==> config.mk <==
export PLATFORM = asap7
export DESIGN_NAME = i2c_master_intf
export DESIGN_NICKNAME = d
export VERILOG_FILES = /design/src/rtl/i2c_master_intf.sv
export SDC_FILE = /design/constraint.sdc
export NUM_CORES = 1
export LEC_CHECK = 0
export ABC_AREA = 0
export BUFFER_PORTS_ARGS = -buffer_cell BUFx4_ASAP7_75t_R
export CORE_MARGIN = 1
export CORE_UTILIZATION = 35
export CORNER = BC
export DETAILED_ROUTE_END_ITERATION = 7
export GPL_ROUTABILITY_DRIVEN = 0
export HOLD_SLACK_MARGIN = 12.0
export PLACE_DENSITY = 0.51
export SLEW_MARGIN = 20
export SYNTH_ARGS = -nofsm -noshare
export SYNTH_HDL_FRONTEND = slang
export SYNTH_SLANG_ARGS = --single-unit
==> constraint.sdc <==
# times in ps, capacitances in fF
create_clock -name clk -period 380 [get_ports clk]
set_clock_uncertainty 5 [all_clocks]
set_input_delay 57 -clock clk [delete_from_list [all_inputs] [get_ports clk]]
set_output_delay 57 -clock clk [all_outputs]
set_load 3 [all_outputs]
==> src/rtl/i2c_master_intf.sv <==
// Byte-oriented open-drain I2C master for the MAX1238 readout path.
// Define I2C_CLK_STRETCH_EN to let a slave stall the bit by holding SCL low.
module i2c_master_intf #(
  parameter int CLK_FREQ = 40_000_000,
  parameter int SCL_FREQ = 100_000
) (
  input  logic        clk,
  input  logic        reset,
  output logic        scl_o,
  input  logic        scl_i,
  output logic        sda_o,
  input  logic        sda_i,
  input  logic        wr_flg,
  input  logic        rd_flg,
  input  logic [6:0]  adr,
  input  logic [31:0] wr_data,
  input  logic [2:0]  wr_bytes,
  input  logic [2:0]  rd_bytes,
  input  logic [3:0]  rd_channels,
  output logic [31:0] rd_data,
  output logic        rd_data_en,
  output logic        busy
);
  localparam int Q  = CLK_FREQ / (4 * SCL_FREQ);
  localparam int CW = (Q > 1) ? $clog2(Q) : 1;

  typedef enum logic [3:0] {
    IDLE, START, ADDR, ADDR_ACK, WR_BYTE, WR_ACK, RD_BYTE, RD_ACK, STOP
  } state_t;

  state_t        state;
  logic [CW-1:0] cnt;
  logic [1:0]    ph;
  logic [2:0]    bitn;
  logic [7:0]    sh;
  logic [31:0]   wbuf, acc;
  logic          rw, nack;
  logic [2:0]    wr_left, rd_len, rd_left;
  logic [3:0]    ch_left;
  logic          bit_st, stall, qend, last_rd;
  logic [2:0]    wn, rl;
  logic [3:0]    rc;

  assign bit_st = state inside {ADDR, ADDR_ACK, WR_BYTE, WR_ACK, RD_BYTE, RD_ACK};
`ifdef I2C_CLK_STRETCH_EN
  assign stall = bit_st && (ph == 2'd2) && !scl_i;
`else
  // Pure counter timing; scl_i is masked off so it never affects the bit.
  assign stall = 1'b0 & bit_st & ~scl_i;
`endif
  assign qend    = (cnt == CW'(Q - 1)) && !stall;
  assign wn      = (wr_bytes > 3'd4) ? 3'd4 : wr_bytes;
  assign rl      = (rd_bytes == 3'd0) ? 3'd1 : (rd_bytes > 3'd4) ? 3'd4 : rd_bytes;
  assign rc      = (rd_channels == 4'd0) ? 4'd1 : rd_channels;
  assign last_rd = (ch_left == 4'd1) && (rd_left == 3'd1);

  always_ff @(posedge clk) begin
    rd_data_en <= 1'b0;
    if (reset) begin
      state   <= IDLE;
      scl_o   <= 1'b1;
      sda_o   <= 1'b1;
      busy    <= 1'b0;
      rd_data <= '0;
      cnt     <= '0;
      ph      <= '0;
      bitn    <= '0;
      sh      <= '0;
      wbuf    <= '0;
      acc     <= '0;
      rw      <= 1'b0;
      nack    <= 1'b0;
      wr_left <= '0;
      rd_len  <= 3'd1;
      rd_left <= 3'd1;
      ch_left <= 4'd1;
    end else begin
      if (state != IDLE) begin
        if (qend) begin
          cnt <= '0;
          ph  <= ph + 2'd1;
        end else if (!stall) cnt <= cnt + 1'b1;
      end
      if (bit_st && qend && ph == 2'd1) scl_o <= 1'b1;
      // End of phase 2: SCL has been high for a full quarter, sample SDA.
      if (bit_st && qend && ph == 2'd2) begin
        if (state == RD_BYTE) sh <= {sh[6:0], sda_i};
        nack <= sda_i;
      end
      unique case (state)
        IDLE: begin
          busy  <= 1'b0;
          scl_o <= 1'b1;
          sda_o <= 1'b1;
          cnt   <= '0;
          ph    <= '0;
          if (wr_flg || rd_flg) begin
            state   <= START;
            rw      <= !wr_flg;
            sh      <= {adr, !wr_flg};
            wr_left <= wn;
            rd_len  <= rl;
            rd_left <= rl;
            ch_left <= rc;
            acc     <= '0;
            case (wn)
              3'd1:    wbuf <= wr_data << 24;
              3'd2:    wbuf <= wr_data << 16;
              3'd3:    wbuf <= wr_data << 8;
              default: wbuf <= wr_data;
            endcase
          end
        end
        START: begin
          busy <= 1'b1;
          if (qend && ph == 2'd0) sda_o <= 1'b0;
          if (qend && ph == 2'd2) begin
            scl_o <= 1'b0;
            sda_o <= sh[7];
            ph    <= '0;
            bitn  <= '0;
            state <= ADDR;
          end
        end
        ADDR, WR_BYTE: if (qend && ph == 2'd3) begin
          scl_o <= 1'b0;
          if (bitn == 3'd7) begin
            state <= (state == ADDR) ? ADDR_ACK : WR_ACK;
            sda_o <= 1'b1;
          end else begin
            bitn  <= bitn + 3'd1;
            sh    <= {sh[6:0], 1'b0};
            sda_o <= sh[6];
          end
        end
        ADDR_ACK, WR_ACK: if (qend && ph == 2'd3) begin
          scl_o <= 1'b0;
          bitn  <= '0;
          if (nack || (!rw && wr_left == 3'd0)) begin
            state <= STOP;
            sda_o <= 1'b0;
          end else if (rw) begin
            state <= RD_BYTE;
            sda_o <= 1'b1;
          end else begin
            state   <= WR_BYTE;
            sh      <= wbuf[31:24];
            sda_o   <= wbuf[31];
            wbuf    <= {wbuf[23:0], 8'h00};
            wr_left <= wr_left - 3'd1;
          end
        end
        RD_BYTE: if (qend && ph == 2'd3) begin
          scl_o <= 1'b0;
          if (bitn == 3'd7) begin
            state <= RD_ACK;
            acc   <= {acc[23:0], sh};
            sda_o <= last_rd;
          end else bitn <= bitn + 3'd1;
        end
        RD_ACK: if (qend && ph == 2'd3) begin
          scl_o <= 1'b0;
          bitn  <= '0;
          if (rd_left == 3'd1) begin
            rd_data    <= acc;
            rd_data_en <= 1'b1;
            acc        <= '0;
            rd_left    <= rd_len;
            ch_left    <= ch_left - 4'd1;
          end else rd_left <= rd_left - 3'd1;
          if (last_rd) begin
            state <= STOP;
            sda_o <= 1'b0;
          end else begin
            state <= RD_BYTE;
            sda_o <= 1'b1;
          end
        end
        STOP: begin
          if (qend && ph == 2'd1) scl_o <= 1'b1;
          if (qend && ph == 2'd3) begin
            sda_o <= 1'b1;
            state <= IDLE;
          end
        end
        default: state <= IDLE;
      endcase
    end
  end
endmodule

==> results of run 1 <==
==> cell type report <==
cell class                 instances  share of cell area, %
tap                              130                   3.05
clock buffer                      17                   2.71
multi-input combinational        585                   47.8
timing repair buffer             102                   8.35
sequential                       139                   32.6
inverter                          81                   2.85
clock inverter                    15                   2.68
==> path summary, 6_finish.rpt <==
check	start	to	slack [ps]	depth (start not counted)
hold / removal	wr_flg	rw$_SDFFE_PP0P_	15	3
setup reg to reg	state[1]$_SDFFE_PP0P_	wbuf[12]$_SDFFE_PP0P_	78	6
hold reg to reg	acc[0]$_SDFFE_PP0P_	acc[8]$_SDFFE_PP0P_	38	2
setup / recovery	state[1]$_SDFFE_PP0P_	wbuf[12]$_SDFFE_PP0P_	78	6
==> cell usage in the layout (no fill, tap or decap), types with 3 or more instances in the layout <==
cell type	n
AO32x1	5
OAI21x1	9
AO22x1	9
OR2x2	8
AND2x2	35
INVx1	81
AOI21x1	12
BUFx6f	3
NOR2x1	44
CKINVDCx5p33	5
OA21x2	39
OA211x2	71
XNOR2x2	4
AO221x1	21
OR3x1	58
AO222x2	8
AO21x1	49
NOR3x1	5
NAND2x1	100
OR4x1	46
INVx5	3
OAI22x1	4
XOR2x2	4
AND3x1	33
BUFx10	16
BUFx4	90
AND4x1	7
DFFHQNx1	139
BUFx3	10
==> power groups by stage <==
stage          combinational [W]  clock, W  sequential, W
6_report                0.000774  0.000572       0.000769
5_1_grt                 0.000810  0.000597       0.000774
4_1_cts                 0.000776  0.000578       0.000770
3_5_place_dp            0.000774         0       0.000788
3_3_place_gp            0.000773         0       0.000789
2_1_floorplan           0.000740         0       0.000761
==> state kept, by name (all words and copies together), names as in the netlist <==
signal,flops
rd_len,3
acc,32
state,4
bitn,3
rd_data_en,1
rd_left,3
cnt,7
ph,2
busy,1
ch_left,4
wr_left,3
rw,1
rd_data,32
sda_o,1
scl_o,1
sh,8
nack,1
wbuf,32
==> cells by family (layout without fill, tap and decap cells) <==
kind of cell	Yosys count	in the layout	synth area share [%]
flip-flops	139	139	37.1
XOR/XNOR	8	8	1.17
AND/OR/NAND/NOR	343	343	28.7
buffers and inverters	151	215	8.43
AO/OA/AOI/OAI	234	234	24.6
==> worst reg2reg max path: cells and delay by family (launching register included) <==
| family | cells | stage delay (ps) |
|---|---|---|
| AOI/OAI and AO/OA | 2 | 73 |
| DFF | 1 | 74 |
| xor gates and xnor gates | 1 | 43 |
| and+or+nand+nor | 3 | 102 |
==> routing by layer <==
| metal | global-route usage [%] | vias to the layer above |
|---|---|---|
| M1 | - | 3206 |
| M2 | 19.1 | 4373 |
| M3 | 13.7 | 344 |
| M4 | 2.04 | 44 |
| M5 | 1.50 | 0 |
| M6 | 0 | 0 |
| M7 | 0 | - |
==> through the flow <==
step           util, %  instances
2_1_floorplan        -        875
3_3_place_gp      38.1       1037
5_1_grt           40.3       1069
4_1_cts           40.3       1069
6_report          40.3       1069
3_5_place_dp      38.1       1037
==> results.md, run 1 <==
- Status: complete, no violations
- Clock power share: ~27%
- Syn. warnings: 1
- CP Max Fanout: 19
- First-pass GRT wire length: roughly 3.7 mm
- Slew Viols, Final: 0
- Post-cts resize count: 0
- Drt pass-1 iters: 4
- Power Internal: 0.00133 W
- Sink Count: between 100 and 150
- H-tree depth: 4
- Crit path top cell by count: OR3x1
- Number of synthesized register bits: ~140
- Iteration-0 DRC Markers: around 320
- Port Buf Inserts: about 90
- Proportion of synthesized chip area in sequential cells: a little under two fifths
- Die X: just under 20 um
- Main synth FF type: DFFHQNx1
- Switching power: 0.000788 W
- Max IR drop VDD: roughly 4.7 mV
- Synthesized instance count: about 900
- Later-pin clock latency in the skew report: about 65 ps
- Synth area leaders: DFFHQNx1 37%, NAND2x1 8.0%, OA211x2 7.6%
- Wire length on M2: between 1 and 1.5 mm
- CP top delay family: simple AND/OR/NAND/NOR gates
- Top Layer Used: M5
- Root Buffer Master: BUFx4
- Register area: 40.5 sq um
- Post-synthesis async set-or-reset flop share: 0%
- Peak per-stage delay on the critical path: around 74 ps
- CTS tree: done
- Period minus WS final: roughly 300 ps
- Multi-input logic area: 59.5 sq um
- Core Area: a little over 300 sq um
- Worst endpoint required time: around 430 ps
- GRT overflow: 0
- Cell Area, Synth: 109 sq um
- DRC Markers: 0
- PwrDens: approximately 17000 nW/um^2
- CP cell instances: XNOR2x2 -> OR3x1 -> OR3x1 -> AO21x1 -> AND2x2 -> OA21x2
- Worst-margin pin slew: ~160 ps
- Vias post-DR: between 7k and 8k
- Comb pwr share: 36.6%
- Synth Area per Inst: 0.125 sq um
- Final wirelength: around 2.4 mm
- Max stage delay cell, worst path: DFFHQNx1
- Total GRT Usage: roughly 7.4%
- Final Cell Area: roughly 120 sq um
- Count of cell types in the netlist: 35
- Hold Buf Count CTS: 0
- Setup violators final: 0
- Largest net degree at the start of global routing: 63
- Diodes inserted: 0
- Reg clk slew, reported paths: 14 ps
- RSZ-0062 raised after global routing: false
- Clk buf depth: 2
- Final hold slack: ~15 ps
- Filler cells: around 1.5k
- Post-synth top area cell: DFFHQNx1
- Leakage: between 70 and 80 nW
- Buffers & Inverters on Critical Path: 0
- Fin worst setup slack: between 70 and 80 ps
- Post-route antenna net violation count: 0
- Critical Path Source Type: flop
- Row count: 65
- Max_slew headroom: between 40% and 50%
- Share of layout cells above drive strength 1: between 30% and 40%
- Initial core utilization: a little over a third
- Area growth from synthesis to layout: 13.9%
- Vias per inst: approximately 7.5
- CP endpoint kind: flop
- M3 wire length: 1.08 mm
- Fmax: ~3300 MHz
- Hpwl dp: between 1.5 and 2 mm
- Synth top cells by count: 139 x DFFHQNx1, 100 x NAND2x1, 81 x INVx1, 71 x OA211x2, 59 x BUFx2
- M4 routed WL: 154 um
- CP Class: flop to flop
- Worst min-delay path class: primary input to flop
- Dpl ws: 81.7 ps
- Die Outline Area: roughly 390 sq um
- Sw Ratio: between 30% and 40%
- Post-DP Area: approximately 120 sq um
- Overall power: ~0.0021 W
- Hold Vio Cnt, Final: 0
- Sequential power share: a little over a third
- Die height: 19.7 um
- Final #Nets: approximately 1000
- Number of max-cap violations: 0
- Syn nets: between 900 and 1k
- Io pins: approximately 90
- Count leader, synth: DFFHQNx1
- Drt wl/cell: about 2.2 um
- Top-area cell type share of the netlist area: 37.1%
- WP data arrival: around 360 ps
- Cts bufs inserted: 17
- Fin crit share: roughly four fifths
- Number of global-route vias before repair: 7088
- Post-CTS repair timing setup buffer count: 0
- Final setup TNS: 0 ps
Power figures use the tool's default switching activity.
==> inputs of run 2 (changes only) <==
==> constraint.sdc (replaced) <==
# times in ps, capacitances in fF
create_clock -name clk -period 290 [get_ports clk]
set_clock_uncertainty 5 [all_clocks]
set_input_delay 43.5 -clock clk [delete_from_list [all_inputs] [get_ports clk]]
set_output_delay 43.5 -clock clk [all_outputs]
set_load 3 [all_outputs]
==> run 2 against run 1 <==
Critical path depth grew 2. Sequential share of layout area is 0.96 points lower. Clock power up 58%. Power is 41% higher. Worst hold slack improved by 0.66 ps. Cell count rose by 4.1%. Setup slack got worse by 54 ps. Sequential power increased by 30%. Fmax increased by 14%. First-iteration DRC count down 32%. Critical path type unchanged. Largest power group unchanged.
==> results.md, run 2 (synthesized netlist as in run 1, its figures left out) <==
- Status: complete, no violations
- Hpwl dp: 1.71 mm (+3.4%)
- Leakage: 84.6 nW (+6.5%)
- GR Layer Usage M2: 19.0% (-0.10 points)
- WP data arrival: 319 ps (-37 ps)
- Critical Path Source Type: flop
- DRC Markers: 0 (unchanged)
- Fmax: 3760 MHz (+14%)
- Setup violators final: 0 (unchanged)
- Clk buf depth: 2 (unchanged)
- Fin worst setup slack: 24.3 ps (-54.1 ps)
- Post-cts resize count: 0 (unchanged)
- Most frequent cells in the layout: 139 x DFFHQNx1, 100 x NAND2x1, 90 x BUFx4
- Reg-to-reg setup timing slack: 24 ps (-54 ps)
- Largest regs: acc x32, rd_data x32, wbuf x32
- Max IR drop VDD: 5.69 mV (+20%)
- CP Max Fanout: 10 (-9)
- Final setup TNS: 0 ps (unchanged)
- Drt pass-1 iters: 4 (unchanged)
- Max_slew headroom: 74.8% (+26 points)
- GRT overflow: 0 (unchanged)
- CP endpoint kind: flop
- Die X: 19.7 um (unchanged)
- GRT M4 Usage: 2.22% (+0.18 points)
- Total GRT Usage: 7.51% (+0.072 points)
- CP Class: flop to flop
- Core Area: 309 sq um (unchanged)
- Fin crit share: 91.6% (+12 points)
- Final #Nets: 1026 (+4.6%)
- H-tree depth: 4 (unchanged)
- Drt wl/cell: 2.13 um (-5.0%)
- Diodes inserted: 0 (unchanged)
- Final wirelength: 2.37 mm (-1.1%)
- Worst endpoint required time: 343 ps (-91 ps)
- Slew Viols, Final: 0 (unchanged)
- Cts bufs inserted: 17 (unchanged)
- Hold Vio Cnt, Final: 0 (unchanged)
- Iteration-0 DRC Markers: 218 (-32%)
- Vias post-DR: 8067 (+1.3%)
- Die Outline Area: 387 sq um (unchanged)
- Area growth from synthesis to layout: 17.4%
- Global routing usage on M3: 13.8% (+0.17 points)
- CTS tree: done
- Initial core utilization: 35.4% (unchanged)
- Commonest non-fill, non-tap cell in the layout: DFFHQNx1
- Later-pin clock latency in the skew report: 63 ps (-2 ps)
- Number of max-cap violations: 0 (unchanged)
- PwrDens: 23200 nW/um^2 (+37%)
- Dpl ws: 25.6 ps (-56.1 ps)
- Post-route antenna net violation count: 0 (unchanged)
- Worst-margin pin slew: 80.7 ps (-84.0 ps)
- Io pins: 91 (unchanged)
- Largest net degree at the start of global routing: 49 (-22%)
- Root Buffer Master: BUFx4
- Worst min-delay path class: primary input to flop
- Share of layout cells above drive strength 1: 36.1% (+3.0 points)
- RSZ-0062 raised after global routing: false
- Sink Count: 139 (unchanged)
- Number of global-route vias before repair: 7262 (+2.5%)
- Port Buf Inserts: 89 (unchanged)
- Period minus WS final: 266 ps (-35.9 ps)
- Die height: 19.7 um (unchanged)
- Global routing's busiest layer: M2
- First-pass GRT wire length: 3.76 mm (+1.3%)
- Reg clk slew, reported paths: 13 ps (about the same)
- Row count: 65 (unchanged)
- Vias per inst: 7.25 (-2.7%)
[run 2: layout make-up]
class	instances	area [sq um]
fill	1575	181
multi-input combinational	585	59.5
sequential	139	40.5
timing repair buffer	147	14.3
clock buffer	25	5.73
tap	130	3.79
inverter	81	3.54
clock inverter	6	0.875
[run 2: layer usage]
metal	share of wire [%]	vias to the layer above	wire, um
M1	-	3295	-
M2	46	4380	1090
M3	45	341	1070
M4	6.8	51	160
M5	2.1	0	49
M6	0	0	0
M7	0	-	0
[run 2: where the power goes]
| group | internal (W) | switching [W] | total, W |
|---|---|---|---|
| Combinational | 0.000505 | 0.000568 | 0.00107 |
| Clock | 0.000581 | 0.000326 | 0.000906 |
| Sequential | 0.000906 | 0.0000912 | 0.000997 |
[run 2: worst max-delay path: stages, from the launching register on]
cell and delay (ps):
DFFHQNx1 47, OR4x1 37, BUFx3 22, OR4x1 52, NAND2x1 16, AND3x1 21
AO21x1 29, OAI22x1 11, BUFx2 17
[run 2: final timing paths]
| kind | start | end | cells after the start |
|---|---|---|---|
| worst max register to register | cnt[0]$_SDFFE_PP0P_ | sh[4]$_SDFF_PP0_ | 8 |
| worst min-delay path | wr_data[3] | wbuf[3]$_SDFFE_PP0P_ | 4 |
| worst max-delay path | cnt[0]$_SDFFE_PP0P_ | sh[4]$_SDFF_PP0_ | 8 |
| worst min register to register | sh[3]$_SDFF_PP0_ | acc[3]$_SDFFE_PP0P_ | 2 |
[run 2: stage by stage]
step / hold WS [ps] / total power, W / util [%] / cell area (sq um) / instances
after global routing: 14.2 / 0.00307 / 41.5 / 128 / 1113
after CTS: 13.7 / 0.00299 / 41.5 / 128 / 1113
after global placement: 40.6 / 0.00209 / 38.8 / 120 / 1058
after floorplan: 38.7 / 0.00197 / - / 109 / 875
after detailed placement: 40.6 / 0.00208 / 38.8 / 120 / 1058
final: 16.0 / 0.00298 / 41.5 / 128 / 1113
[run 2: what timing repair did]
action | in CTS | in global routing
hold buffers | 24 | 0
setup buffers | 0 | 0
hold endpoints to repair | 23 | 0
==> inputs of run 3 (changes only) <==
--- a/config.mk
+++ b/config.mk
@@ -6,7 +6,8 @@
 export NUM_CORES = 1
 export LEC_CHECK = 0
 export ABC_AREA = 0
-export BUFFER_PORTS_ARGS = -buffer_cell BUFx4_ASAP7_75t_R
+export ABC_CLOCK_PERIOD_IN_PS = 290
+export BUFFER_PORTS_ARGS = -buffer_cell BUFx2_ASAP7_75t_R
 export CORE_MARGIN = 1
 export CORE_UTILIZATION = 35
 export CORNER = BC
==> run 3 against run 2 <==
Clock-buffer cell count is 4 lower. Critical path depth fell by 1. First-iteration DRC count up 4.1%. Non-clock buffer count rose by 9. Wire length grew 2.1%. Combinational power hardly changed. Register-to-register slack improved by 7 ps. Largest cell class unchanged.
==> results.md, run 3 (synthesized netlist as in run 1, its figures left out) <==
- Status: complete, no violations
- Top Layer Used: M5
- Iteration-0 DRC Markers: 227 (+4.1%)
- Wire length on M2: 1.11 mm (+1.5%)
- Peak per-stage delay on the critical path: 54 ps (+2 ps)
- Worst-margin pin slew: 113 ps (+32.3 ps)
- Post-cts resize count: 0 (unchanged)
- Share of layout cells above drive strength 1: 36.8% (+0.64 points)
- Cts bufs inserted: 17 (unchanged)
- Commonest non-fill, non-tap cell in the layout: DFFHQNx1
- Setup violators final: 0 (unchanged)
- Vias post-DR: 8265 (+2.5%)
- Max stage delay cell, worst path: DFFHQNx1
- Drt pass-1 iters: 4 (unchanged)
- DRC Markers: 0 (unchanged)
- Hold Vio Cnt, Final: 0 (unchanged)
- PwrDens: 23300 nW/um^2 (+0.42%)
- Diodes inserted: 0 (unchanged)
- Sw Ratio: 35.0% (+1.9 points)
- Die height: 19.7 um (unchanged)
- Leakage: 81.2 nW (-4.0%)
- Slew Viols, Final: 0 (unchanged)
- Power Internal: 0.00191 W (-3.9%)
- CP cell instances: INVx1 -> OR3x1 -> BUFx3 -> AO32x1 -> AND4x1 -> AND3x1 -> OA211x2
- Max_slew headroom: 64.7% (-10 points)
- Total GRT Usage: 7.61% (+0.11 points)
- Core Area: 309 sq um (unchanged)
- Die X: 19.7 um (unchanged)
- WP data arrival: 308 ps (-11 ps)
- Sequential power share: 33.7% (+0.2 points)
- Number of global-route vias before repair: 7442 (+2.5%)
- Final Cell Area: 126 sq um (-1.5%)
- Post-DP Area: 117 sq um (-2.5%)
- CP Class: flop to flop
- GRT overflow: 0 (unchanged)
- Overall power: 0.00294 W (-1.1%)
- CP Max Fanout: 24 (+14)
- Switching power: 0.00103 W (+4.6%)
- Post-layout util: 40.9% (-0.62 points)
- Clk buf depth: 2 (unchanged)
- Comb pwr share: 36.3% (+0.2 points)
- Period minus WS final: 258 ps (-7.29 ps)
- Final setup TNS: 0 ps (unchanged)
- First-pass GRT wire length: 3.82 mm (+1.6%)
- CTS tree: done
- Later-pin clock latency in the skew report: 64 ps (about the same)
- Row count: 65 (unchanged)
- Worst min-delay path class: primary input to flop
- CP top delay family: simple AND/OR/NAND/NOR gates
- Sink Count: 139 (unchanged)
- H-tree depth: 4 (unchanged)
- Io pins: 91 (unchanged)
- Buffers & Inverters on Critical Path: 2 (unchanged)
- Fin crit share: 89.1% (-2.5 points)
- Drt wl/cell: 2.15 um (+1.2%)
- Largest net degree at the start of global routing: 67 (+37%)
- Most frequent cells in the layout: 139 x DFFHQNx1, 125 x BUFx2, 100 x NAND2x1
- Port Buf Inserts: 89 (unchanged)
- Post-route antenna net violation count: 0 (unchanged)
- Clock power share: 30.0% (-0.4 points)
- Hpwl dp: 1.71 mm (+0.13%)
- M3 wire length: 1.08 mm (+1.4%)
- M4 routed WL: 165 um (+3.1%)
- Fmax: 3870 MHz (+2.8%)
- Number of max-cap violations: 0 (unchanged)
- CP endpoint kind: flop
- RSZ-0062 raised after global routing: false
- Critical Path Source Type: flop
- Final wirelength: 2.42 mm (+2.1%)
- Vias per inst: 7.36 (+1.5%)
- Initial core utilization: 35.4% (unchanged)
- Worst endpoint required time: 339 ps (-4 ps)
- Die Outline Area: 387 sq um (unchanged)
- Reg clk slew, reported paths: 14 ps (about the same)
- Final #Nets: 1035 (+0.88%)
- Root Buffer Master: BUFx4
- Area growth from synthesis to layout: 15.6%
- Largest regs: acc x32, rd_data x32, wbuf x32
- Max IR drop VDD: 5.00 mV (-12%)
run 3: cell count changes in the layout (fill, tap and decap cells not counted), sizes merged:
cell / previous run / this run
BUF: 172 / 177
CKINVDC: 1 / 3
INV: 86 / 89
run 3: worst reg2reg max path: stages (launching register included):
cell and delay, ps:
DFFHQNx1 54, INVx1 36, OR3x1 20, BUFx3 26, AO32x1 26, AND4x1 40, AND3x1 24, OA211x2 19
run 3: repair_timing:
item	in CTS	in global routing
setup buffers	0	0
hold buffers	36	0
endpoints found under the hold margin	32	0
run 3: final cells by class:
class	count	area, sq um
fillers	1580	183
clock buffers	21	4.91
clock inverters	11	1.87
repair buffers	156	12.2
inverters	81	3.54
well taps	130	3.79
flip-flops and latches	139	40.5
multi-input cells	585	59.5
run 3: routing by layer:
layer  GRT usage (%)  up-vias
M1                 -     3314
M4              2.19       65
M5              2.17        0
M3              13.8      362
M6                 0        0
M7                 0        -
M2              19.2     4524
run 3: metrics by stage:
stage	hold WS, ps	std cells	worst slack (ps)
2_1_floorplan	38.7	875	32.3
3_3_place_gp	40.4	1055	26.1
3_5_place_dp	39.9	1055	26.5
4_1_cts	13.5	1123	30.6
5_1_grt	12.5	1123	23.7
6_report	15.3	1123	31.6
run 3: worst paths after layout:
kind	start	end	slack [ps]	cells after the start
hold reg to reg	sh[2]$_SDFF_PP0_	acc[2]$_SDFFE_PP0P_	40	2
hold / removal	rd_bytes[1]	rd_left[1]$_SDFFE_PP0P_	15	5
setup / recovery	state[3]$_SDFFE_PP0P_	bitn[2]$_SDFFE_PP0P_	32	7
setup reg to reg	state[3]$_SDFFE_PP0P_	bitn[2]$_SDFFE_PP0P_	32	7
run 3: power by group through the flow:
stage                     Sequential [W]  Clock [W]  Combinational [W]
after global routing             0.00100   0.000916            0.00112
after detailed placement         0.00102          0            0.00105
after floorplan                 0.000998          0           0.000969
after CTS                       0.000994   0.000894            0.00107
final                           0.000993   0.000883            0.00107
after global placement           0.00102          0            0.00105
